Note: the PDK is modified. The flow below ran on ASAP7 with modified .lib files, in which the cells' delays, pin capacitances and power were randomly rescaled. The results are therefore not those of the original ASAP7. The other PDK files (.lef, .gds, wire RC) are unchanged.

`src/rtl/experiment3_adders_if.sv`:
```
// Operand/result bundle for the experiment3_adders lab block.
// The master drives operands and reads results; the block sits on the slave side.
interface experiment3_adders_if;
   logic [15:0] A;
   logic [15:0] B;
   logic [3:0]  M;
   logic [3:0]  N;
   logic        Cin;
   logic        X;
   logic        Y;
   logic        Sign;
   logic        flag;
   logic        halfadderout;
   logic        halfadderoutput;
   logic        fulladderout;
   logic        fulladderoutput;
   logic        fourbitadderout;
   logic [3:0]  fourbitoutput;
   logic        sixteenOut;
   logic [15:0] sixteenOutput;
   logic        sixteensubtOut;
   logic [15:0] sixteensubtOutput;
   logic        part7Out;
   logic [15:0] part7Output;

   // No handshake: operands are taken on every rising edge and each result
   // appears on the edge after its operands were sampled.
   modport master (
      output A, B, M, N, Cin, X, Y, Sign,
      input  flag, halfadderout, halfadderoutput, fulladderout, fulladderoutput,
             fourbitadderout, fourbitoutput, sixteenOut, sixteenOutput,
             sixteensubtOut, sixteensubtOutput, part7Out, part7Output
   );

   modport slave (
      input  A, B, M, N, Cin, X, Y, Sign,
      output flag, halfadderout, halfadderoutput, fulladderout, fulladderoutput,
             fourbitadderout, fourbitoutput, sixteenOut, sixteenOutput,
             sixteensubtOut, sixteensubtOutput, part7Out, part7Output
   );
endinterface

```
`src/rtl/experiment3_adders.sv`:
```
// Parallel half/full/4-bit/16-bit adders, subtractor and add/sub unit, all
// built from one full-adder cell, with every result registered (1-cycle latency).
module experiment3_adders_fa (
   input  logic i_a,
   input  logic i_b,
   input  logic i_c,
   output logic o_s,
   output logic o_c
);
   assign o_s = i_a ^ i_b ^ i_c;
   assign o_c = (i_a & i_b) | (i_c & (i_a ^ i_b));
endmodule

module experiment3_adders_ripple #(
   parameter int W = 16
) (
   input  logic [W-1:0] i_a,
   input  logic [W-1:0] i_b,
   input  logic         i_cin,
   output logic [W-1:0] o_sum,
   output logic         o_cout
);
   logic [W:0] w_c;

   assign w_c[0] = i_cin;

   for (genvar g = 0; g < W; g++) begin : g_cell
      experiment3_adders_fa u_fa (
         .i_a (i_a[g]),
         .i_b (i_b[g]),
         .i_c (w_c[g]),
         .o_s (o_sum[g]),
         .o_c (w_c[g+1])
      );
   end

   assign o_cout = w_c[W];
endmodule

module experiment3_adders (
   input  logic                  clk,
   input  logic                  rst,
   experiment3_adders_if.slave   bus
);
   logic        w_fa_s, w_fa_c;
   logic [3:0]  w_s4;
   logic        w_c4;
   logic [15:0] w_s16, w_ssub, w_sp7, w_bp7;
   logic        w_c16, w_csub, w_cp7;
   logic        w_cin_msb;

   experiment3_adders_fa u_full (
      .i_a (bus.X), .i_b (bus.Y), .i_c (bus.Cin), .o_s (w_fa_s), .o_c (w_fa_c)
   );

   experiment3_adders_ripple #(.W(4)) u_add4 (
      .i_a (bus.M), .i_b (bus.N), .i_cin (bus.Cin), .o_sum (w_s4), .o_cout (w_c4)
   );

   experiment3_adders_ripple #(.W(16)) u_add16 (
      .i_a (bus.A), .i_b (bus.B), .i_cin (1'b0), .o_sum (w_s16), .o_cout (w_c16)
   );

   experiment3_adders_ripple #(.W(16)) u_sub16 (
      .i_a (bus.A), .i_b (~bus.B), .i_cin (1'b1), .o_sum (w_ssub), .o_cout (w_csub)
   );

   assign w_bp7 = bus.B ^ {16{bus.Sign}};

   experiment3_adders_ripple #(.W(16)) u_part7 (
      .i_a (bus.A), .i_b (w_bp7), .i_cin (bus.Sign), .o_sum (w_sp7), .o_cout (w_cp7)
   );

   // Carry into the MSB cell, recovered from that cell's sum equation.
   assign w_cin_msb = bus.A[15] ^ w_bp7[15] ^ w_sp7[15];

   logic        r_flag, r_hc, r_hs, r_fc, r_fs, r_c4, r_c16, r_csub, r_cp7;
   logic [3:0]  r_s4;
   logic [15:0] r_s16, r_ssub, r_sp7;

   always_ff @(posedge clk) begin
      if (rst) begin
         r_flag <= 1'b0;
         r_hc   <= 1'b0;
         r_hs   <= 1'b0;
         r_fc   <= 1'b0;
         r_fs   <= 1'b0;
         r_c4   <= 1'b0;
         r_s4   <= 4'd0;
         r_c16  <= 1'b0;
         r_s16  <= 16'd0;
         r_csub <= 1'b0;
         r_ssub <= 16'd0;
         r_cp7  <= 1'b0;
         r_sp7  <= 16'd0;
      end else begin
         r_flag <= w_cin_msb ^ w_cp7;
         r_hc   <= bus.X & bus.Y;
         r_hs   <= bus.X ^ bus.Y;
         r_fc   <= w_fa_c;
         r_fs   <= w_fa_s;
         r_c4   <= w_c4;
         r_s4   <= w_s4;
         r_c16  <= w_c16;
         r_s16  <= w_s16;
         r_csub <= w_csub;
         r_ssub <= w_ssub;
         r_cp7  <= w_cp7;
         r_sp7  <= w_sp7;
      end
   end

   assign bus.flag              = r_flag;
   assign bus.halfadderout      = r_hc;
   assign bus.halfadderoutput   = r_hs;
   assign bus.fulladderout      = r_fc;
   assign bus.fulladderoutput   = r_fs;
   assign bus.fourbitadderout   = r_c4;
   assign bus.fourbitoutput     = r_s4;
   assign bus.sixteenOut        = r_c16;
   assign bus.sixteenOutput     = r_s16;
   assign bus.sixteensubtOut    = r_csub;
   assign bus.sixteensubtOutput = r_ssub;
   assign bus.part7Out          = r_cp7;
   assign bus.part7Output       = r_sp7;
endmodule

```
`src/flat_wrapper.sv`:
```
// flat-port wrapper written by rule: the top's interface ports become plain ports
module experiment3_adders_flat 
  (clk, rst, bus_A, bus_B, bus_M, bus_N, bus_Cin, bus_X, bus_Y, bus_Sign, bus_flag, bus_halfadderout, bus_halfadderoutput, bus_fulladderout, bus_fulladderoutput, bus_fourbitadderout, bus_fourbitoutput, bus_sixteenOut, bus_sixteenOutput, bus_sixteensubtOut, bus_sixteensubtOutput, bus_part7Out, bus_part7Output);
  experiment3_adders_if bus_i ();
  input  logic clk;
  input  logic rst;
  input wire logic [$bits(bus_i.A)-1:0] bus_A;
  input wire logic [$bits(bus_i.B)-1:0] bus_B;
  input wire logic [$bits(bus_i.M)-1:0] bus_M;
  input wire logic [$bits(bus_i.N)-1:0] bus_N;
  input wire logic [$bits(bus_i.Cin)-1:0] bus_Cin;
  input wire logic [$bits(bus_i.X)-1:0] bus_X;
  input wire logic [$bits(bus_i.Y)-1:0] bus_Y;
  input wire logic [$bits(bus_i.Sign)-1:0] bus_Sign;
  output wire logic [$bits(bus_i.flag)-1:0] bus_flag;
  output wire logic [$bits(bus_i.halfadderout)-1:0] bus_halfadderout;
  output wire logic [$bits(bus_i.halfadderoutput)-1:0] bus_halfadderoutput;
  output wire logic [$bits(bus_i.fulladderout)-1:0] bus_fulladderout;
  output wire logic [$bits(bus_i.fulladderoutput)-1:0] bus_fulladderoutput;
  output wire logic [$bits(bus_i.fourbitadderout)-1:0] bus_fourbitadderout;
  output wire logic [$bits(bus_i.fourbitoutput)-1:0] bus_fourbitoutput;
  output wire logic [$bits(bus_i.sixteenOut)-1:0] bus_sixteenOut;
  output wire logic [$bits(bus_i.sixteenOutput)-1:0] bus_sixteenOutput;
  output wire logic [$bits(bus_i.sixteensubtOut)-1:0] bus_sixteensubtOut;
  output wire logic [$bits(bus_i.sixteensubtOutput)-1:0] bus_sixteensubtOutput;
  output wire logic [$bits(bus_i.part7Out)-1:0] bus_part7Out;
  output wire logic [$bits(bus_i.part7Output)-1:0] bus_part7Output;
  assign bus_i.A = bus_A;
  assign bus_i.B = bus_B;
  assign bus_i.M = bus_M;
  assign bus_i.N = bus_N;
  assign bus_i.Cin = bus_Cin;
  assign bus_i.X = bus_X;
  assign bus_i.Y = bus_Y;
  assign bus_i.Sign = bus_Sign;
  assign bus_flag = bus_i.flag;
  assign bus_halfadderout = bus_i.halfadderout;
  assign bus_halfadderoutput = bus_i.halfadderoutput;
  assign bus_fulladderout = bus_i.fulladderout;
  assign bus_fulladderoutput = bus_i.fulladderoutput;
  assign bus_fourbitadderout = bus_i.fourbitadderout;
  assign bus_fourbitoutput = bus_i.fourbitoutput;
  assign bus_sixteenOut = bus_i.sixteenOut;
  assign bus_sixteenOutput = bus_i.sixteenOutput;
  assign bus_sixteensubtOut = bus_i.sixteensubtOut;
  assign bus_sixteensubtOutput = bus_i.sixteensubtOutput;
  assign bus_part7Out = bus_i.part7Out;
  assign bus_part7Output = bus_i.part7Output;
  experiment3_adders u_core (.clk(clk), .rst(rst), .bus(bus_i));
endmodule
```
`config.mk`:
```
export PLATFORM = asap7
export DESIGN_NAME = experiment3_adders_flat
export DESIGN_NICKNAME = d
export VERILOG_FILES = /design/src/rtl/experiment3_adders_if.sv /design/src/rtl/experiment3_adders.sv /design/src/flat_wrapper.sv
export SDC_FILE = /design/constraint.sdc
export NUM_CORES = 1
export LEC_CHECK = 0
export BUFFER_PORTS_ARGS = -buffer_cell BUFx2_ASAP7_75t_R
export CORE_ASPECT_RATIO = 2
export CORE_MARGIN = 1
export CORE_UTILIZATION = 47
export CORNER = TC
export DETAILED_ROUTE_END_ITERATION = 8
export PLACE_DENSITY = 0.85
export REMOVE_ABC_BUFFERS = 1
export SYNTH_ARGS = -nofsm -noshare
export SYNTH_HDL_FRONTEND = slang
export SYNTH_SLANG_ARGS = --single-unit
export TC_NLDM_LIB_FILES = /design/modified/asap7sc7p5t_AO_RVT_TT_nldm_211120.lib /design/modified/asap7sc7p5t_INVBUF_RVT_TT_nldm_220122.lib /design/modified/asap7sc7p5t_OA_RVT_TT_nldm_211120.lib /design/modified/asap7sc7p5t_SIMPLE_RVT_TT_nldm_211120.lib /design/modified/asap7sc7p5t_SEQ_RVT_TT_nldm_220123.lib
```
`constraint.sdc`:
```
# times in ps, capacitances in fF
create_clock -name clk -period 1070 [get_ports clk]
set_input_delay 107 -clock clk [delete_from_list [all_inputs] [get_ports clk]]
set_output_delay 107 -clock clk [all_outputs]
set_load 1 [all_outputs]
```
`asap7_excerpts/config.mk`:
```
# Some lines of asap7/config.mk
# A value set with ?= is a default, which the design's own settings replace.
export DONT_USE_CELLS          = *x1p*_ASAP7* *xp*_ASAP7*
export DONT_USE_CELLS          += SDF* ICG*
export IO_PLACER_H             ?= M4
export IO_PLACER_V             ?= M5
export MIN_ROUTING_LAYER       ?= M2
export MIN_CLK_ROUTING_LAYER   ?= M4
export MAX_ROUTING_LAYER       ?= M7
```
`asap7_excerpts/tech.lef`:
```
# Some lines of asap7/lef/asap7_tech_1x_201209.lef
LAYER M2
  TYPE ROUTING ;
  DIRECTION HORIZONTAL ;
  WIDTH 0.018 ;
  PITCH 0.045 0.036 ;
END M2
LAYER M3
  TYPE ROUTING ;
  DIRECTION VERTICAL ;
  PITCH 0.036 ;
  WIDTH 0.018 ;
END M3
LAYER M4
  TYPE ROUTING ;
  DIRECTION HORIZONTAL ;
  PITCH 0.048 ;
  WIDTH 0.024 ;
END M4
LAYER M5
  TYPE ROUTING ;
  DIRECTION VERTICAL ;
  PITCH 0.048 ;
  WIDTH 0.024 ;
END M5
LAYER M6
  TYPE ROUTING ;
  DIRECTION HORIZONTAL ;
  PITCH 0.064 ;
  WIDTH 0.032 ;
END M6
LAYER M7
  TYPE ROUTING ;
  DIRECTION VERTICAL ;
  PITCH 0.064 ;
  WIDTH 0.032 ;
  TYPE ROUTING ;
  DIRECTION VERTICAL ;
END M7
# Some lines of asap7/lef/asap7sc7p5t_28_R_1x_220121a.lef
SITE asap7sc7p5t
  CLASS CORE ;
  SIZE 0.054 BY 0.270 ;
END asap7sc7p5t
```
`asap7_excerpts/setRC.tcl`:
```
# Some lines of asap7/setRC.tcl
# kohm/um and fF/um, for estimates until the routed wires are extracted.
set_layer_rc -layer M2 -resistance 4.62311E-02 -capacitance 1.84542E-01
set_layer_rc -layer M3 -resistance 3.63251E-02 -capacitance 1.53955E-01
set_layer_rc -layer M4 -resistance 2.03083E-02 -capacitance 1.89434E-01
set_layer_rc -layer M5 -resistance 1.93005E-02 -capacitance 1.71593E-01
set_layer_rc -layer M6 -resistance 1.18619E-02 -capacitance 1.76146E-01
set_layer_rc -layer M7 -resistance 1.25311E-02 -capacitance 1.47030E-01
set_wire_rc -signal -resistance 3.23151E-02 -capacitance 1.73323E-01
set_wire_rc -clock -resistance 5.13971E-02 -capacitance 1.44549E-01
```
`asap7_excerpts/modified/cells.lib`:
```
/* modified .lib: these are not the original PDK's values */
/* Excerpt of the modified library that the flow read. Cells: for some kinds of gate, the type with
   the most instances after synthesis of run 1. It also covers part of the worst setup path after
   synthesis of run 1. Delay tables are given for some arcs of that path, cut to the rows and
   columns near its slews and loads. Of an arc's conditions, only those that set its delay on the
   path are kept. Further tables are examples, with their first few index points only. All files
   have the units and conditions of the first. Everything else is left out. */
/* /design/modified/asap7sc7p5t_AO_RVT_TT_nldm_211120.lib (modified) */
library (asap7sc7p5t_AO_RVT_TT_nldm_211120) {
  delay_model : table_lookup;
  capacitive_load_unit (1,ff);
  leakage_power_unit : "1pW";
  time_unit : "1ps";
  voltage_unit : "1V";
  nom_voltage : 0.7;
  lu_table_template (delay_template_7x7_x1) {
    variable_1 : input_net_transition;
    variable_2 : total_output_net_capacitance;
  }
  cell (AOI21x1_ASAP7_75t_R) {
    area : 0.11664;
    leakage_power () {
      value : 46.9748;
    }
    pin (Y) {
      direction : output;
      function : "(!A1 * !B) + (!A2 * !B)";
      timing () {
        related_pin : "A1";
        timing_sense : negative_unate;
        timing_type : combinational;
        cell_rise (delay_template_7x7_x1) {
          index_1 ("40, 80");
          index_2 ("1.44, 2.88");
          values ( \
            "20.3987, 27.3367", \
            "25.9116, 34.4441" \
          );
        }
      }
    }
    pin (A1) {
      direction : input;
      capacitance : 1.2349;
    }
    pin (A2) {
      direction : input;
      capacitance : 1.06925;
    }
    pin (B) {
      direction : input;
      capacitance : 1.25915;
    }
  }
}
/* /design/modified/asap7sc7p5t_INVBUF_RVT_TT_nldm_220122.lib (modified) */
library (asap7sc7p5t_INVBUF_RVT_TT_nldm_211120) {
  lu_table_template (delay_template_7x7_x1) {
    variable_1 : input_net_transition;
    variable_2 : total_output_net_capacitance;
  }
  power_lut_template (power_template_7x7_x1) {
    variable_1 : input_transition_time;
    variable_2 : total_output_net_capacitance;
  }
  cell (BUFx2_ASAP7_75t_R) {
    area : 0.0729;
    leakage_power () {
      value : 60.0274;
    }
    pin (Y) {
      direction : output;
      function : "A";
    }
    pin (A) {
      direction : input;
      capacitance : 0.582364;
    }
  }
  cell (BUFx6f_ASAP7_75t_R) {
    area : 0.1458;
    pin (Y) {
      direction : output;
      function : "A";
      timing () {
        related_pin : "A";
        timing_sense : positive_unate;
        timing_type : combinational;
        cell_fall (delay_template_7x7_x1) {
          index_1 ("5, 10");
          index_2 ("2.88, 5.76, 11.52");
          values ( \
            "22.3567, 25.5271, 30.8284", \
            "24.937, 28.11, 33.4221" \
          );
        }
      }
    }
    pin (A) {
      direction : input;
      capacitance : 1.31113;
    }
  }
  cell (INVx1_ASAP7_75t_R) {
    area : 0.04374;
    leakage_power () {
      value : 17.9056;
    }
    pin (Y) {
      direction : output;
      function : "!A";
      timing () {
        related_pin : "A";
        timing_sense : negative_unate;
        timing_type : combinational;
        cell_fall (delay_template_7x7_x1) {
          index_1 ("20, 40, 80, 160");
          index_2 ("0.72, 1.44, 2.88, 5.76");
          values ( \
            "10.5103, 13.9093, 19.1378, 28.8049", \
            "13.7998, 18.5355, 25.5665, 36.451", \
            "18.0518, 24.6666, 34.5245, 49.0282", \
            "23.4192, 32.4885, 46.1401, 66.2774" \
          );
        }
      }
      internal_power () {
        related_pin : "A";
        rise_power (power_template_7x7_x1) {
          index_1 ("5, 10");
          index_2 ("0.72, 1.44");
          values ( \
            "0.131302, 0.134738", \
            "0.125536, 0.128777" \
          );
        }
      }
    }
    pin (A) {
      direction : input;
      capacitance : 0.477345;
    }
  }
}
/* /design/modified/asap7sc7p5t_OA_RVT_TT_nldm_211120.lib (modified) */
library (asap7sc7p5t_OA_RVT_TT_nldm_211120) {
  lu_table_template (delay_template_7x7_x1) {
    variable_1 : input_net_transition;
    variable_2 : total_output_net_capacitance;
  }
  cell (OA21x2_ASAP7_75t_R) {
    area : 0.10206;
    leakage_power () {
      value : 136.923;
    }
    pin (Y) {
      direction : output;
      function : "(A1 * B) + (A2 * B)";
      timing () {
        related_pin : "A1";
        timing_sense : positive_unate;
        timing_type : combinational;
        cell_rise (delay_template_7x7_x1) {
          index_1 ("5, 10, 20");
          index_2 ("1.44, 2.88, 5.76");
          values ( \
            "28.3971, 33.3621, 41.9797", \
            "30.4447, 35.4063, 44.0132", \
            "34.9013, 39.7876, 48.4097" \
          );
        }
      }
    }
    pin (A1) {
      direction : input;
      capacitance : 0.576871;
    }
    pin (A2) {
      direction : input;
      capacitance : 0.608287;
    }
    pin (B) {
      direction : input;
      capacitance : 0.59556;
    }
  }
}
/* /design/modified/asap7sc7p5t_SIMPLE_RVT_TT_nldm_211120.lib (modified) */
library (asap7sc7p5t_SIMPLE_RVT_TT_nldm_211120) {
  lu_table_template (delay_template_7x7_x1) {
    variable_1 : input_net_transition;
    variable_2 : total_output_net_capacitance;
  }
  power_lut_template (power_template_7x7_x1) {
    variable_1 : input_transition_time;
    variable_2 : total_output_net_capacitance;
  }
  cell (AND2x2_ASAP7_75t_R) {
    area : 0.08748;
    leakage_power () {
      value : 115.335;
    }
    pin (Y) {
      direction : output;
      function : "(A * B)";
      timing () {
        related_pin : "A";
        timing_sense : positive_unate;
        timing_type : combinational;
        cell_rise (delay_template_7x7_x1) {
          index_1 ("5, 10, 20");
          index_2 ("1.44, 2.88");
          values ( \
            "32.9643, 39.0429", \
            "35.0191, 41.0794", \
            "38.9353, 44.9852" \
          );
        }
      }
    }
    pin (A) {
      direction : input;
      capacitance : 0.41566;
    }
    pin (B) {
      direction : input;
      capacitance : 0.452637;
    }
  }
  cell (FAx1_ASAP7_75t_R) {
    area : 0.20412;
    leakage_power () {
      value : 80.6318;
    }
    pin (CON) {
      direction : output;
      function : "(!A * !B) + (!A * !CI) + (!B * !CI)";
      timing () {
        related_pin : "CI";
        timing_sense : negative_unate;
        timing_type : combinational;
        when : "(A * !B)";
        cell_fall (delay_template_7x7_x1) {
          index_1 ("10, 20, 40, 80, 160");
          index_2 ("1.44, 2.88");
          values ( \
            "28.0949, 39.8497", \
            "32.4787, 44.3661", \
            "41.5505, 53.4293", \
            "54.2478, 70.075", \
            "70.9426, 91.8201" \
          );
        }
      }
      internal_power () {
        related_pin : "CI";
        when : "(!A * B)";
        rise_power (power_template_7x7_x1) {
          index_1 ("5, 10");
          index_2 ("0.72, 1.44, 2.88");
          values ( \
            "0.155888, 0.156493, 0.157066", \
            "0.154785, 0.155318, 0.156023" \
          );
        }
      }
    }
    pin (SN) {
      direction : output;
      function : "(A * B * !CI) + (A * !B * CI) + (!A * B * CI) + (!A * !B * !CI)";
    }
    pin (A) {
      direction : input;
      capacitance : 1.84523;
    }
    pin (B) {
      direction : input;
      capacitance : 2.01668;
    }
    pin (CI) {
      direction : input;
      capacitance : 1.5094;
    }
  }
  cell (NAND2x1_ASAP7_75t_R) {
    area : 0.08748;
    leakage_power () {
      value : 32.8448;
    }
    pin (Y) {
      direction : output;
      function : "(!A) + (!B)";
      timing () {
        related_pin : "A";
        timing_sense : negative_unate;
        timing_type : combinational;
        cell_rise (delay_template_7x7_x1) {
          index_1 ("5, 10, 20");
          index_2 ("0.72, 1.44");
          values ( \
            "11.1035, 14.2752", \
            "12.939, 16.2148", \
            "16.8532, 20.0673" \
          );
        }
      }
    }
    pin (A) {
      direction : input;
      capacitance : 0.831754;
    }
    pin (B) {
      direction : input;
      capacitance : 0.831878;
    }
  }
  cell (NOR2x1_ASAP7_75t_R) {
    area : 0.08748;
    leakage_power () {
      value : 29.5426;
    }
    pin (Y) {
      direction : output;
      function : "(!A * !B)";
      timing () {
        related_pin : "B";
        timing_sense : negative_unate;
        timing_type : combinational;
        cell_rise (delay_template_7x7_x1) {
          index_1 ("20, 40, 80");
          index_2 ("0.72, 1.44, 2.88");
          values ( \
            "11.664, 15.0339, 20.5419", \
            "14.8918, 19.3932, 26.4676", \
            "18.9053, 25.0401, 34.4858" \
          );
        }
      }
    }
    pin (A) {
      direction : input;
      capacitance : 1.14155;
    }
    pin (B) {
      direction : input;
      capacitance : 1.15959;
    }
  }
  cell (OR2x2_ASAP7_75t_R) {
    area : 0.08748;
    leakage_power () {
      value : 81.1004;
    }
    pin (Y) {
      direction : output;
      function : "(A) + (B)";
      timing () {
        related_pin : "A";
        timing_sense : positive_unate;
        timing_type : combinational;
        cell_rise (delay_template_7x7_x1) {
          index_1 ("5, 10");
          index_2 ("1.44, 2.88, 5.76");
          values ( \
            "22.2412, 26.2967, 33.5516", \
            "24.3619, 28.4366, 35.6948" \
          );
        }
      }
    }
    pin (A) {
      direction : input;
      capacitance : 0.471247;
    }
    pin (B) {
      direction : input;
      capacitance : 0.484311;
    }
  }
  cell (XOR2x2_ASAP7_75t_R) {
    area : 0.16038;
    leakage_power () {
      value : 98.1109;
    }
    pin (Y) {
      direction : output;
      function : "(A * !B) + (!A * B)";
      timing () {
        related_pin : "A";
        timing_sense : positive_unate;
        timing_type : combinational;
        when : "!B";
        cell_rise (delay_template_7x7_x1) {
          index_1 ("5, 10");
          index_2 ("1.44, 2.88, 5.76");
          values ( \
            "29.3406, 34.3166, 42.8447", \
            "30.8771, 35.8497, 44.3777" \
          );
        }
      }
    }
    pin (A) {
      direction : input;
      capacitance : 0.976087;
    }
    pin (B) {
      direction : input;
      capacitance : 1.03035;
    }
  }
}
/* /design/modified/asap7sc7p5t_SEQ_RVT_TT_nldm_220123.lib (modified) */
library (asap7sc7p5t_SEQ_RVT_TT_nldm_220123) {
  lu_table_template (delay_template_7x7) {
    variable_1 : input_net_transition;
    variable_2 : total_output_net_capacitance;
  }
  power_lut_template (passive_power_template_7x1) {
    variable_1 : input_transition_time;
  }
  cell (DFFHQNx1_ASAP7_75t_R) {
    area : 0.2916;
    leakage_power () {
      value : 170.005;
    }
    pin (QN) {
      direction : output;
      function : "IQN";
      timing () {
        related_pin : "CLK";
        timing_sense : non_unate;
        timing_type : rising_edge;
        cell_rise (delay_template_7x7) {
          index_1 ("5, 10");
          index_2 ("0.72, 1.44");
          values ( \
            "67.5153, 74.5322", \
            "70.0003, 77.0252" \
          );
        }
      }
    }
    pin (CLK) {
      direction : input;
      capacitance : 0.394031;
      internal_power () {
        when : "(!D * !QN)";
        fall_power (passive_power_template_7x1) {
          index_1 ("5, 10, 20");
          values ( \
            "0.636959, 0.63315, 0.626602" \
          );
        }
      }
    }
    pin (D) {
      direction : input;
      capacitance : 0.463822;
    }
    ff (IQN,IQNN) {
      clocked_on : "CLK";
      next_state : "!D";
    }
  }
}
```
(results with the modified .lib)
# [Word level (Yosys, flattened, before mapping)]
# Index checks and enable logic that the tools add are counted.
[word_totals] regBits=61 output_inout_bits=61
[classes] bitwise=265
[ops] cell="XOR 1 bit" count=106
[ops] cell="AND 1 bit" count=104
[ops] cell="OR 1 bit" count=52
[ops] cell="NOT 16 bit" count=1
[ops] cell="XOR 16 bit" count=1
[ops] cell="NOT 1 bit" count=1

# [Depth between registers and ports, before layout]
# Gate-level depths: netlist of run 1.
[logic_depth] word_depth=35 ltp_mapped=32

# [By module]
# From an unflattened synthesis of run 1, not the netlist that was laid out.
[unflattened] cells_unflattened=389 area_unflattened_um2=49.105
[by_module_without_submodules] mod="experiment3_adders" instances=1 cells_each=230 area_each_um2=30.560 seq_area_each_um2=17.788
[by_module_without_submodules] mod="experiment3_adders_fa" instances=53 cells_each=3 area_each_um2=0.350 seq_area_each_um2=0.000

# [Least setup slack after synthesis of run 1]
# OpenSTA, ideal clock, no wires.
[synth_path] kind="in2reg" start="input bus_Sign" end="register u_core.r_sp7[15], in the netlist u_core.bus.part7Output[15]" setup_ps=30.8 arrival_ps=1024.5 required_ps=1039.2 path_slack_ps=14.7 cell_stages=30 path_cell_list="BUFx6f > BUFx2 > AOI21x1 > FAx1 > FAx1 > INVx1 > FAx1 > INVx1 > FAx1 > INVx1 > FAx1 > INVx1 > FAx1 > INVx1 > FAx1 > INVx1 > FAx1 > INVx1 > FAx1 > INVx1 > FAx1 > INVx1 > FAx1 > INVx1 > FAx1 > INVx1 > FAx1 > FAx1 > FAx1 > NOR2x1"
[synth_via] elab_chain_cells=33 elab_cells_between_ends=63 classes_between="63 x bitwise"
[synth_lines] element="start: declaration" line_no="flat_wrapper.sv:14" text="input wire logic [$bits(bus_i.Sign)-1:0] bus_Sign;"
[synth_lines] element="XOR 16 bit" line_no="experiment3_adders.sv:68" text="assign w_bp7 = bus.B ^ {16{bus.Sign}};"
[synth_lines] element="XOR 1 bit" line_no="experiment3_adders.sv:11" text="assign o_c = (i_a & i_b) | (i_c & (i_a ^ i_b));"
[synth_lines] element="AND 1 bit" line_no="experiment3_adders.sv:11"
[synth_lines] element="OR 1 bit" line_no="experiment3_adders.sv:11"
[synth_lines] element="AND 1 bit" line_no="experiment3_adders.sv:11"
[synth_lines] element="OR 1 bit" line_no="experiment3_adders.sv:11"
[synth_lines] element="AND 1 bit" line_no="experiment3_adders.sv:11"
[synth_lines] element="OR 1 bit" line_no="experiment3_adders.sv:11"
[synth_lines] element="(+17 left out)"
[synth_lines] element="OR 1 bit" line_no="experiment3_adders.sv:11"
[synth_lines] element="AND 1 bit" line_no="experiment3_adders.sv:11"
[synth_lines] element="OR 1 bit" line_no="experiment3_adders.sv:11"
[synth_lines] element="AND 1 bit" line_no="experiment3_adders.sv:11"
[synth_lines] element="OR 1 bit" line_no="experiment3_adders.sv:11"
[synth_lines] element="AND 1 bit" line_no="experiment3_adders.sv:11"
[synth_lines] element="OR 1 bit" line_no="experiment3_adders.sv:11"
[synth_lines] element="XOR 1 bit (*)" line_no="experiment3_adders.sv:10" text="assign o_s = i_a ^ i_b ^ i_c;"
[synth_lines] element="end signal: assignment" line_no="experiment3_adders.sv:109" text="r_sp7 <= w_sp7;"
[synth_lines] element="end: declaration" line_no="experiment3_adders.sv:79" text="logic [15:0] r_s16, r_ssub, r_sp7;"
# Every way passes the cells marked *; elsewhere a longest branch is shown, timed or not.
# A chain may end at the register's enable or synchronous reset.

# [Worst setup path in the final report of run 1]
[layout_path] start="input bus_A[0]" end="register u_core.r_sp7[15], in the netlist u_core.bus.part7Output[15]"
[layout_via] elab_chain_cells=32 elab_cells_between_ends=33 classes_between="33 x bitwise"
[layout_lines] element="start: declaration" line_no="flat_wrapper.sv:7" text="input wire logic [$bits(bus_i.A)-1:0] bus_A;"
[layout_lines] element="XOR 1 bit" line_no="experiment3_adders.sv:11"
[layout_lines] element="AND 1 bit" line_no="experiment3_adders.sv:11"
[layout_lines] element="OR 1 bit (*)" line_no="experiment3_adders.sv:11"
[layout_lines] element="AND 1 bit (*)" line_no="experiment3_adders.sv:11"
[layout_lines] element="OR 1 bit (*)" line_no="experiment3_adders.sv:11"
[layout_lines] element="AND 1 bit (*)" line_no="experiment3_adders.sv:11"
[layout_lines] element="OR 1 bit (*)" line_no="experiment3_adders.sv:11"
[layout_lines] element="AND 1 bit (*)" line_no="experiment3_adders.sv:11"
[layout_lines] element="(+16 left out)"
[layout_lines] element="OR 1 bit (*)" line_no="experiment3_adders.sv:11"
[layout_lines] element="AND 1 bit (*)" line_no="experiment3_adders.sv:11"
[layout_lines] element="OR 1 bit (*)" line_no="experiment3_adders.sv:11"
[layout_lines] element="AND 1 bit (*)" line_no="experiment3_adders.sv:11"
[layout_lines] element="OR 1 bit (*)" line_no="experiment3_adders.sv:11"
[layout_lines] element="AND 1 bit (*)" line_no="experiment3_adders.sv:11"
[layout_lines] element="OR 1 bit (*)" line_no="experiment3_adders.sv:11"
[layout_lines] element="XOR 1 bit (*)" line_no="experiment3_adders.sv:10"
# Marks and branches as above.

# [Cells and area after synthesis of run 1, for the excerpt's cell types]
[synth_cells_by_type] lib_cell="INVx1" count=119 area_um2=5.205
[synth_cells_by_type] lib_cell="DFFHQNx1" count=59 area_um2=17.204
[synth_cells_by_type] lib_cell="FAx1" count=50 area_um2=10.206
[synth_cells_by_type] lib_cell="NOR2x1" count=38 area_um2=3.324
[synth_cells_by_type] lib_cell="AND2x2" count=19 area_um2=1.662
[synth_cells_by_type] lib_cell="XOR2x2" count=14 area_um2=2.245
[synth_cells_by_type] lib_cell="BUFx2" count=9 area_um2=0.656
[synth_cells_by_type] lib_cell="AOI21x1" count=2 area_um2=0.233
[synth_cells_by_type] lib_cell="BUFx6f" count=1 area_um2=0.146
[synth_cells_by_type] lib_cell="OA21x2" count=1 area_um2=0.102
[synth_cells_by_type] lib_cell="NAND2x1" count=1 area_um2=0.087
[synth_cells_by_type] lib_cell="OR2x2" count=1 area_um2=0.087
[synth_cells_by_type] lib_cell="types not in the excerpt (4)" count=6 area_um2=0.744
[synth_cells_by_type] lib_cell="all cells" count=320 area_um2=41.903

# [Slew, load and delay along the worst setup path after synthesis of run 1]
# OpenSTA, ideal clock, no wires.
[synth_path_start] kind="in2reg" input_arrival_ps=107.0
[synth_path_arcs] lib_cell="BUFx6f" arc="A->Y" edges="fall->fall" in_slew_ps=0.0 output_load_fF=6.40 arc_delay_ps=23.5
[synth_path_arcs] lib_cell="BUFx2" arc="A->Y" edges="fall->fall" in_slew_ps=16.9 output_load_fF=10.02 arc_delay_ps=53.8
[synth_path_arcs] lib_cell="AOI21x1" arc="A1->Y" edges="fall->rise" in_slew_ps=53.0 output_load_fF=1.51 arc_delay_ps=22.5
[synth_path_arcs] lib_cell="FAx1" arc="CI->CON" edges="rise->fall" in_slew_ps=26.4 output_load_fF=1.51 arc_delay_ps=36.0
[synth_path_arcs] lib_cell="FAx1" arc="CI->CON" edges="fall->rise" in_slew_ps=47.5 output_load_fF=0.48 arc_delay_ps=40.6
[synth_path_arcs] lib_cell="INVx1" arc="A->Y" edges="rise->fall" in_slew_ps=55.6 output_load_fF=1.51 arc_delay_ps=21.3
[synth_path_arcs] lib_cell="FAx1" arc="CI->CON" edges="fall->rise" in_slew_ps=23.7 output_load_fF=0.48 arc_delay_ps=31.2
[synth_path_arcs] lib_cell="INVx1" arc="A->Y" edges="rise->fall" in_slew_ps=46.5 output_load_fF=1.51 arc_delay_ps=19.9
[synth_path_arcs] lib_cell="FAx1" arc="CI->CON" edges="fall->rise" in_slew_ps=21.9 output_load_fF=0.48 arc_delay_ps=30.4
[synth_path_arcs] lib_cell="INVx1" arc="A->Y" edges="rise->fall" in_slew_ps=45.9 output_load_fF=1.51 arc_delay_ps=19.8
[synth_path_arcs] lib_cell="FAx1" arc="CI->CON" edges="fall->rise" in_slew_ps=21.8 output_load_fF=0.48 arc_delay_ps=30.3
[synth_path_arcs] lib_cell="INVx1" arc="A->Y" edges="rise->fall" in_slew_ps=45.8 output_load_fF=1.51 arc_delay_ps=19.8
[synth_path_arcs] lib_cell="(+7 left out)"
[synth_path_arcs] lib_cell="INVx1" arc="A->Y" edges="rise->fall" in_slew_ps=45.8 output_load_fF=1.51 arc_delay_ps=19.8
[synth_path_arcs] lib_cell="FAx1" arc="CI->CON" edges="fall->rise" in_slew_ps=21.8 output_load_fF=0.48 arc_delay_ps=30.3
[synth_path_arcs] lib_cell="INVx1" arc="A->Y" edges="rise->fall" in_slew_ps=45.8 output_load_fF=1.51 arc_delay_ps=19.8
[synth_path_arcs] lib_cell="FAx1" arc="CI->CON" edges="fall->rise" in_slew_ps=21.8 output_load_fF=0.48 arc_delay_ps=30.3
[synth_path_arcs] lib_cell="INVx1" arc="A->Y" edges="rise->fall" in_slew_ps=45.8 output_load_fF=1.51 arc_delay_ps=19.8
[synth_path_arcs] lib_cell="FAx1" arc="CI->CON" edges="fall->rise" in_slew_ps=21.8 output_load_fF=0.48 arc_delay_ps=30.3
[synth_path_arcs] lib_cell="INVx1" arc="A->Y" edges="rise->fall" in_slew_ps=45.8 output_load_fF=1.51 arc_delay_ps=19.8
[synth_path_arcs] lib_cell="FAx1" arc="CI->CON" edges="fall->rise" in_slew_ps=21.8 output_load_fF=1.51 arc_delay_ps=42.1
[synth_path_arcs] lib_cell="FAx1" arc="CI->CON" edges="rise->fall" in_slew_ps=66.0 output_load_fF=2.49 arc_delay_ps=60.4
[synth_path_arcs] lib_cell="FAx1" arc="B->CON" edges="fall->rise" in_slew_ps=75.2 output_load_fF=1.16 arc_delay_ps=62.2
[synth_path_arcs] lib_cell="FAx1" arc="CON->SN" edges="rise->fall" in_slew_ps=75.7 output_load_fF=1.16 arc_delay_ps=38.1
[synth_path_arcs] lib_cell="NOR2x1" arc="B->Y" edges="fall->rise" in_slew_ps=57.3 output_load_fF=0.46 arc_delay_ps=14.8
[synth_path_end] arrival_ps=1024.5 required_ps=1039.2 path_slack_ps=14.7

(results with the modified .lib)
==> metrics.md, run 1 <==
| Metric | Value |
|---|---|
| Total global routing overflow | 0 |
| Flops & latches, synth | approximately 60 |
| DIE AREA | between 100 and 150 um^2 |
| Area contributors post-synth | DFFHQNx1 41%, FAx1 24%, INVx1 12%, NOR2x1 7.9%, XOR2x2 5.4% |
| Vias in the first global route | ~2800 |
| DR DRC count | 0 |
| Crit Path Max Fanout | 2 |
| Num CTS Buffers | 9 |
| Dominant cell type by area after synthesis | DFFHQNx1 |
| Worst setup SP type | input pin |
| Sink Count | slightly below 60 |
| DRT iter0 DRCs | 44 |
| Setup bufs post-CTS | 0 |
| Hold Buf Count CTS | 0 |
| Clock transition time at the flip-flop clock pins of the worst setup and hold paths | 26 ps |
| Data required, critical path | between 1000 and 1500 ps |
| Worst slew pin tran | 143 ps |
| IO Pins | between 100 and 150 |
| Resize count post-CTS | 0 |
| Final WS setup | a little under 90 ps |
| Die height | 15.4 um |
| Placed Area | around 52 um^2 |
| Initial core utilization | a little under half |
| RSZ-0062 raised after global routing | no |
| Critical path arrival | ~1000 ps |
| HP Class | input pin to flop |
| Main combinational cell family by area after synthesis | adder cells |
| Top cell by count, worst path | FAx1 |
| Post-DP HPWL | 662 um |
| Crit path capture type | flop |
| Post-synthesis cell type count | 16 |
| Mapped Cells | between 300 and 400 |
| Fmax | approximately 1.0 GHz |
| Via/cell ratio | 4.69 |
| Clock period minus worst slack | between 900 and 1000 ps |
| Post-synth top area share | roughly 41% |
| Crit Path Class | input pin to flop |
| Post-synthesis sequential area ratio | between 40% and 50% |
| Synth-to-Final Area Change | 28.0% |
| Routed Antenna Nets | 0 |
| PwrDens | between 3000 and 4000 nW/um^2 |
| Adder-cell share of the synthesized area | around a quarter |
| Routed WL | 736 um |
| Max stage delay on crit path | between 100 and 150 ps |
| ANT cells | 0 |
| Core area | slightly below 90 um^2 |
| Slew Limit Fails | 0 |
| Relative slew slack | 55.3% |
| Status | finished, final reports clean |
| RD Place Congestion | 0.579 |
| Xor-xnor portion of the synthesized cell area | 6.12% |
| Total GRT Usage | 7.59% |
| Peak VDD IR | about 700 uV |
| # rows | 49 |
| Chip width | between 8 and 9 um |
| Synth Cell Area | ~42 um^2 |
| Lkg Pwr | around 0.02 uW |
| Post-route clock period utilization | around 92% |
| Filler cells | ~460 |
| CTS tree | built |
| Final setup fails | 0 |
| Post-Syn Area per Cell | approximately 0.13 um^2 |
| Nets | roughly 530 |
| Clock Root Buffer | BUFx4 |
| Layout cell share with drive strength beyond 1 | around 37% |
| Synth warn | 1 |
| Vias | 2507 |
| Max Cap Viol | 0 |
| Simple-Gate Fraction of Synth Area | between 10% and 20% |
| # port buffers | 106 |
| DR WL/cell | 1.38 um |
| Max clock buf depth | 2 |
| First-pass DRT Iterations | 4 |
| Post-route cell area | roughly 54 um^2 |
| H-tree Lvls | 3 |
| Worst slack, placed | -21.4 ps |
| Final hold violation count | 0 |
| Compound-cell area share of the yosys netlist | less than 1% |
| Slowest-stage cell, CP | FAx1 |
| First-pass GRT wire length | between 1000 and 1500 um |
| Largest net degree at the start of global routing | 25 |
==> registers in the layout, summed over array words and instances (netlist names) <==
register / count
u_core.bus.halfadderoutput: 1
u_core.bus.flag: 1
u_core.bus.sixteenOut: 1
u_core.bus.fourbitadderout: 1
u_core.bus.fourbitoutput: 4
u_core.bus.fulladderoutput: 1
u_core.bus.fulladderout: 1
u_core.bus.part7Output: 15
u_core.bus.sixteenOutput: 15
u_core.bus.sixteensubtOut: 1
u_core.bus.part7Out: 1
u_core.bus.halfadderout: 1
u_core.bus.sixteensubtOutput: 16
==> critical path, delay by kind of cell <==
family                     cells  cell delay, ps
buffers and inverters         12             251
AOI/OAI and AO/OA              1              20
adders and majority gates     15             611
and+or+nand+nor                2              55
==> final cells by class <==
class	count	area, um^2	area share (%)
tap	98	2.86	5.33
clock buffer	12	1.27	2.36
timing repair buffer	113	8.35	15.6
clock inverter	3	0.160	0.299
multi-input combinational	131	18.6	34.7
inverter	119	5.21	9.70
sequential	59	17.2	32.1
==> synthesized netlist by cell type <==
cell and number:
AND2x2 19, AND3x1 2, AOI21x1 2, BUFx2 9
BUFx3 1, BUFx6f 1, DFFHQNx1 59, FAx1 50
INVx1 119, NAND2x1 1, NOR2x1 38, NOR3x1 1
OA21x2 1, OR2x2 1, XNOR2x2 2, XOR2x2 14
==> path summary, 6_finish.rpt <==
| kind | from | end | slack [ps] | cells after the start |
|---|---|---|---|---|
| setup / recovery | bus_A[0] | u_core.bus.part7Output[15]$_SDFF_PP0_ | 89 | 30 |
| hold / removal | bus_X | u_core.bus.halfadderout$_SDFF_PP0_ | 55 | 2 |
==> layer usage <==
| layer | routed length (um) | track usage, % | vias to the layer above | share of wire, % |
|---|---|---|---|---|
| M5 | 97 | 6.18 | 0 | 13 |
| M7 | 0 | 0 | - | 0 |
| M2 | 165 | 10.3 | 1302 | 22 |
| M1 | - | - | 965 | - |
| M4 | 58 | 3.15 | 82 | 7.9 |
| M6 | 0 | 0 | 0 | 0 |
| M3 | 415 | 17.5 | 158 | 56 |
==> layout by cell type, fill, tap and decap left out <==
cell / n
AND3x1: 2
AOI21x1: 2
BUFx3: 8
OA21x2: 1
BUFx4f: 1
INVx1: 121
NOR2x1: 38
OR2x2: 1
BUFx4: 9
INVx3: 1
NOR3x1: 1
AND2x2: 19
BUFx2: 105
BUFx5: 2
XOR2x2: 14
FAx1: 50
NAND2x1: 1
XNOR2x2: 2
DFFHQNx1: 59
==> kinds of logic after synthesis <==
| kind of cell | count (synthesis) |
|---|---|
| buffers and inverters | 130 |
| AND/OR/NAND/NOR | 62 |
| flip-flops | 59 |
| adder cells (fa/ha/maj) | 50 |
| XOR/XNOR | 16 |
| AO/OA/AOI/OAI | 3 |
==> metrics by stage <==
step	std cells	power (uW)	setup TNS (ps)	hold slack, ps	util (%)
6_report	535	185	0	54.9	61.1
5_1_grt	535	191	0	48.9	61.1
4_1_cts	535	186	0	52.5	61.1
3_5_place_dp	520	145	-41.2	154	59.4
3_3_place_gp	520	144	-10.4	153	59.4
2_1_floorplan	309	122	0	97.2	-
==> power breakdown <==
part / switching [uW] / total [uW] / internal [uW]
Combinational: 28.2 / 53.4 / 25.1
Clock: 19.2 / 43.4 / 24.1
Sequential: 1.94 / 88.0 / 86.1
Note: power is estimated with default switching activity, not from simulation.
==> run 2: changes to the inputs <==
--- a/config.mk
+++ b/config.mk
@@ -11,6 +11,7 @@
 export CORE_UTILIZATION = 47
 export CORNER = TC
 export DETAILED_ROUTE_END_ITERATION = 8
+export MAX_ROUTING_LAYER = M5
 export PLACE_DENSITY = 0.85
 export REMOVE_ABC_BUFFERS = 1
 export SYNTH_ARGS = -nofsm -noshare
==> constraint.sdc (replaced) <==
# times in ps, capacitances in fF
create_clock -name clk -period 1070 [get_ports clk]
set_input_delay 214 -clock clk [delete_from_list [all_inputs] [get_ports clk]]
set_output_delay 214 -clock clk [all_outputs]
set_load 1 [all_outputs]
(results with the modified .lib)
==> run 2 against run 1 <==
Net effect: the run now ends with negative setup slack unresolved; first-iteration DRC count down 27%; global-route usage increased by 2.2 points; die area did not move; hold slack better by 110 ps; cell count rose by 1.3%; combinational power is 2% higher; via count is 1.1% higher; worst setup slack lost 93 ps; sequential power about the same; final area rose by 2.2%; power grew 1.8%; critical path type unchanged; largest cell class unchanged; highest routed layer unchanged.
==> metrics.md, run 2 (synthesis gave the netlist of run 1 again) <==
| Metric | Value |
|---|---|
| # port buffers | 106 (unchanged) |
| DIE AREA | 133 um^2 (unchanged) |
| Max FFs per register | 16 (unchanged) |
| Max stage delay on crit path | 53 ps (-50 ps) |
| Pwr Total | 188 uW (+1.8%) |
| Synth-to-Final Area Change | 30.8% |
| CTS tree | built |
| Clock share of power | 24.2% (+0.7 points) |
| Worst slack, placed | -127 ps (-106 ps) |
| Total global routing overflow | 0 (unchanged) |
| Data required, critical path | 1138 ps (about the same) |
| Routed WL | 734 um (-0.27%) |
| Commonest non-fill, non-tap cell in the layout | INVx1 |
| RSZ-0062 raised after global routing | yes |
| DR WL/cell | 1.35 um (-1.6%) |
| PwrDens | 3430 nW/um^2 (-0.32%) |
| Top cell by count, worst path | FAx1 |
| Filler cells | 447 (-2.6%) |
| Register area | 17.2 um^2 (unchanged) |
| Slew Limit Fails | 0 (unchanged) |
| Layout cell share with drive strength beyond 1 | 38.1% (+0.76 points) |
| Routed Antenna Nets | 0 (unchanged) |
| Chip width | 8.68 um (unchanged) |
| Largest net degree at the start of global routing | 25 (unchanged) |
| Vias | 2535 (+1.1%) |
| Total GRT Usage | 9.75% (+2.2 points) |
| Crit path capture type | flop |
| Crit Path Class | input pin to flop |
| Sw Pwr | 50.0 uW (+1.3%) |
| WHS Path Cells | 2 (unchanged) |
| Via/cell ratio | 4.68 (-0.19%) |
| Hold Buf Count CTS | 0 (unchanged) |
| Post-route clock period utilization | 100% (+8.7 points) |
| Clock period minus worst slack | 1073 ps (+92.9 ps) |
| Post-DP HPWL | 643 um (-2.9%) |
| Final WS setup | -3.43 ps (-92.9 ps) |
| Vias in the first global route | 2766 (-2.0%) |
| DRT iter0 DRCs | 32 (-27%) |
| Nets | 535 (+1.1%) |
| ANT cells | 0 (unchanged) |
| Comb pwr share | 29.1% (+0.2 points) |
| First-pass GRT wire length | 1210 um (-1.2%) |
| Worst setup SP type | input pin |
| Crit Path Max Fanout | 2 (unchanged) |
| Most frequent cells in the layout | 122 x INVx1, 101 x BUFx2, 59 x DFFHQNx1 |
| Sink Count | 59 (unchanged) |
| H-tree Lvls | 3 (unchanged) |
| Clock Root Buffer | BUFx4 |
| Status | complete, but fails checks |
| Critical path arrival | 1141 ps (+93 ps) |
| Final setup fails | 2 (+2) |
| Failing checks | negative setup slack |
| Fmax | 0.932 GHz (-8.7%) |
| Lkg Pwr | 0.0208 uW (+4.0%) |
| Max Cap Viol | 0 (unchanged) |
| IO Pins | 107 (unchanged) |
| Initial core utilization | 47.7% (unchanged) |
| Cell Int Power | 138 uW (+2.0%) |
| DR DRC count | 0 (unchanged) |
| Slowest-stage cell, CP | FAx1 |
| # rows | 49 (unchanged) |
| Area of the multi-input gates | 18.7 um^2 (+0.31%) |
| Core area | 87.9 um^2 (unchanged) |
| Worst slew pin tran | 143 ps (-0.0464 ps) |
| Peak VDD IR | 798 uV (+11%) |
| Clock transition time at the flip-flop clock pins of the worst setup and hold paths | 26 ps (about the same) |
| Final hold violation count | 0 (unchanged) |
| HP Class | input pin to flop |
| Max clock buf depth | 2 (unchanged) |
| RD Place Congestion | 0.638 (+10%) |
| Relative slew slack | 55.3% (about the same) |
| First-pass DRT Iterations | 2 (-2) |
| Num CTS Buffers | 9 (unchanged) |
| Sequential share of power | 46.8% (-0.8 points) |
| Switching Share | 26.6% (-0.15 points) |
| Die height | 15.4 um (unchanged) |
[run 2: cell types whose count changed in the layout (fill, tap and decap cells not counted), sizes merged]
cell,before,now
BUF,125,132
[run 2: cell type report]
cell class                      instances  share of cell area [%]
Multi-Input combinational cell        131                    34.0
Timing Repair Buffer                  119                    17.1
Sequential cell                        59                    31.4
Tap cell                               98                    5.21
Clock inverter                          3                   0.239
Clock buffer                           13                    2.53
Inverter                              119                    9.49
[run 2: power by group through the flow]
| stage | registers (uW) | logic, uW | clock network [uW] |
|---|---|---|---|
| floorplan | 90.7 | 31.7 | 0 |
| detailed placement | 91.1 | 54.4 | 0 |
| finish | 88.0 | 54.7 | 45.5 |
| CTS | 88.1 | 55.2 | 45.8 |
| global placement | 91.0 | 53.5 | 0 |
| global route | 88.4 | 58.2 | 47.7 |
[run 2: per-layer routing]
| layer | global-route usage, % | up-vias | routed length, um |
|---|---|---|---|
| M1 | - | 980 | - |
| M2 | 11.0 | 1336 | 178 |
| M3 | 17.4 | 143 | 422 |
| M4 | 2.32 | 76 | 39 |
| M5 | 5.64 | 0 | 93 |
| M6 | - | 0 | 0 |
| M7 | - | - | 0 |
[run 2: what timing repair did]
| item | in CTS | in global routing |
|---|---|---|
| pin swaps | 2 | 7 |
| resized for setup | 12 | 2 |
| setup buffers | 0 | 1 |
| setup endpoints to repair | 3 | 9 |
[run 2: worst paths after layout]
path | startpoint | endpoint | slack [ps]
max | bus_A[0] | u_core.bus.sixteensubtOutput[15]$_SDFF_PP0_ | -3
min | bus_X | u_core.bus.halfadderout$_SDFF_PP0_ | 162
[run 2: worst max-delay path, delay by kind of cell]
| kind | cells | cell delay (ps) |
|---|---|---|
| adder cells (fa/ha/maj) | 15 | 525 |
| buffers and inverters | 15 | 324 |
| AND/OR/NAND/NOR | 2 | 74 |
[run 2: per-stage QoR]
stage | instance area, um^2 | utilization, % | setup TNS, ps | cells | hold slack [ps]
3_5_place_dp | 52.7 | 60.0 | -870 | 525 | 261
6_report | 54.8 | 62.4 | -4.32 | 542 | 162
5_1_grt | 54.8 | 62.4 | -284 | 542 | 158
2_1_floorplan | 41.0 | - | -109 | 309 | 204
4_1_cts | 54.6 | 62.2 | -27.1 | 541 | 160
3_3_place_gp | 52.7 | 60.0 | -780 | 525 | 260
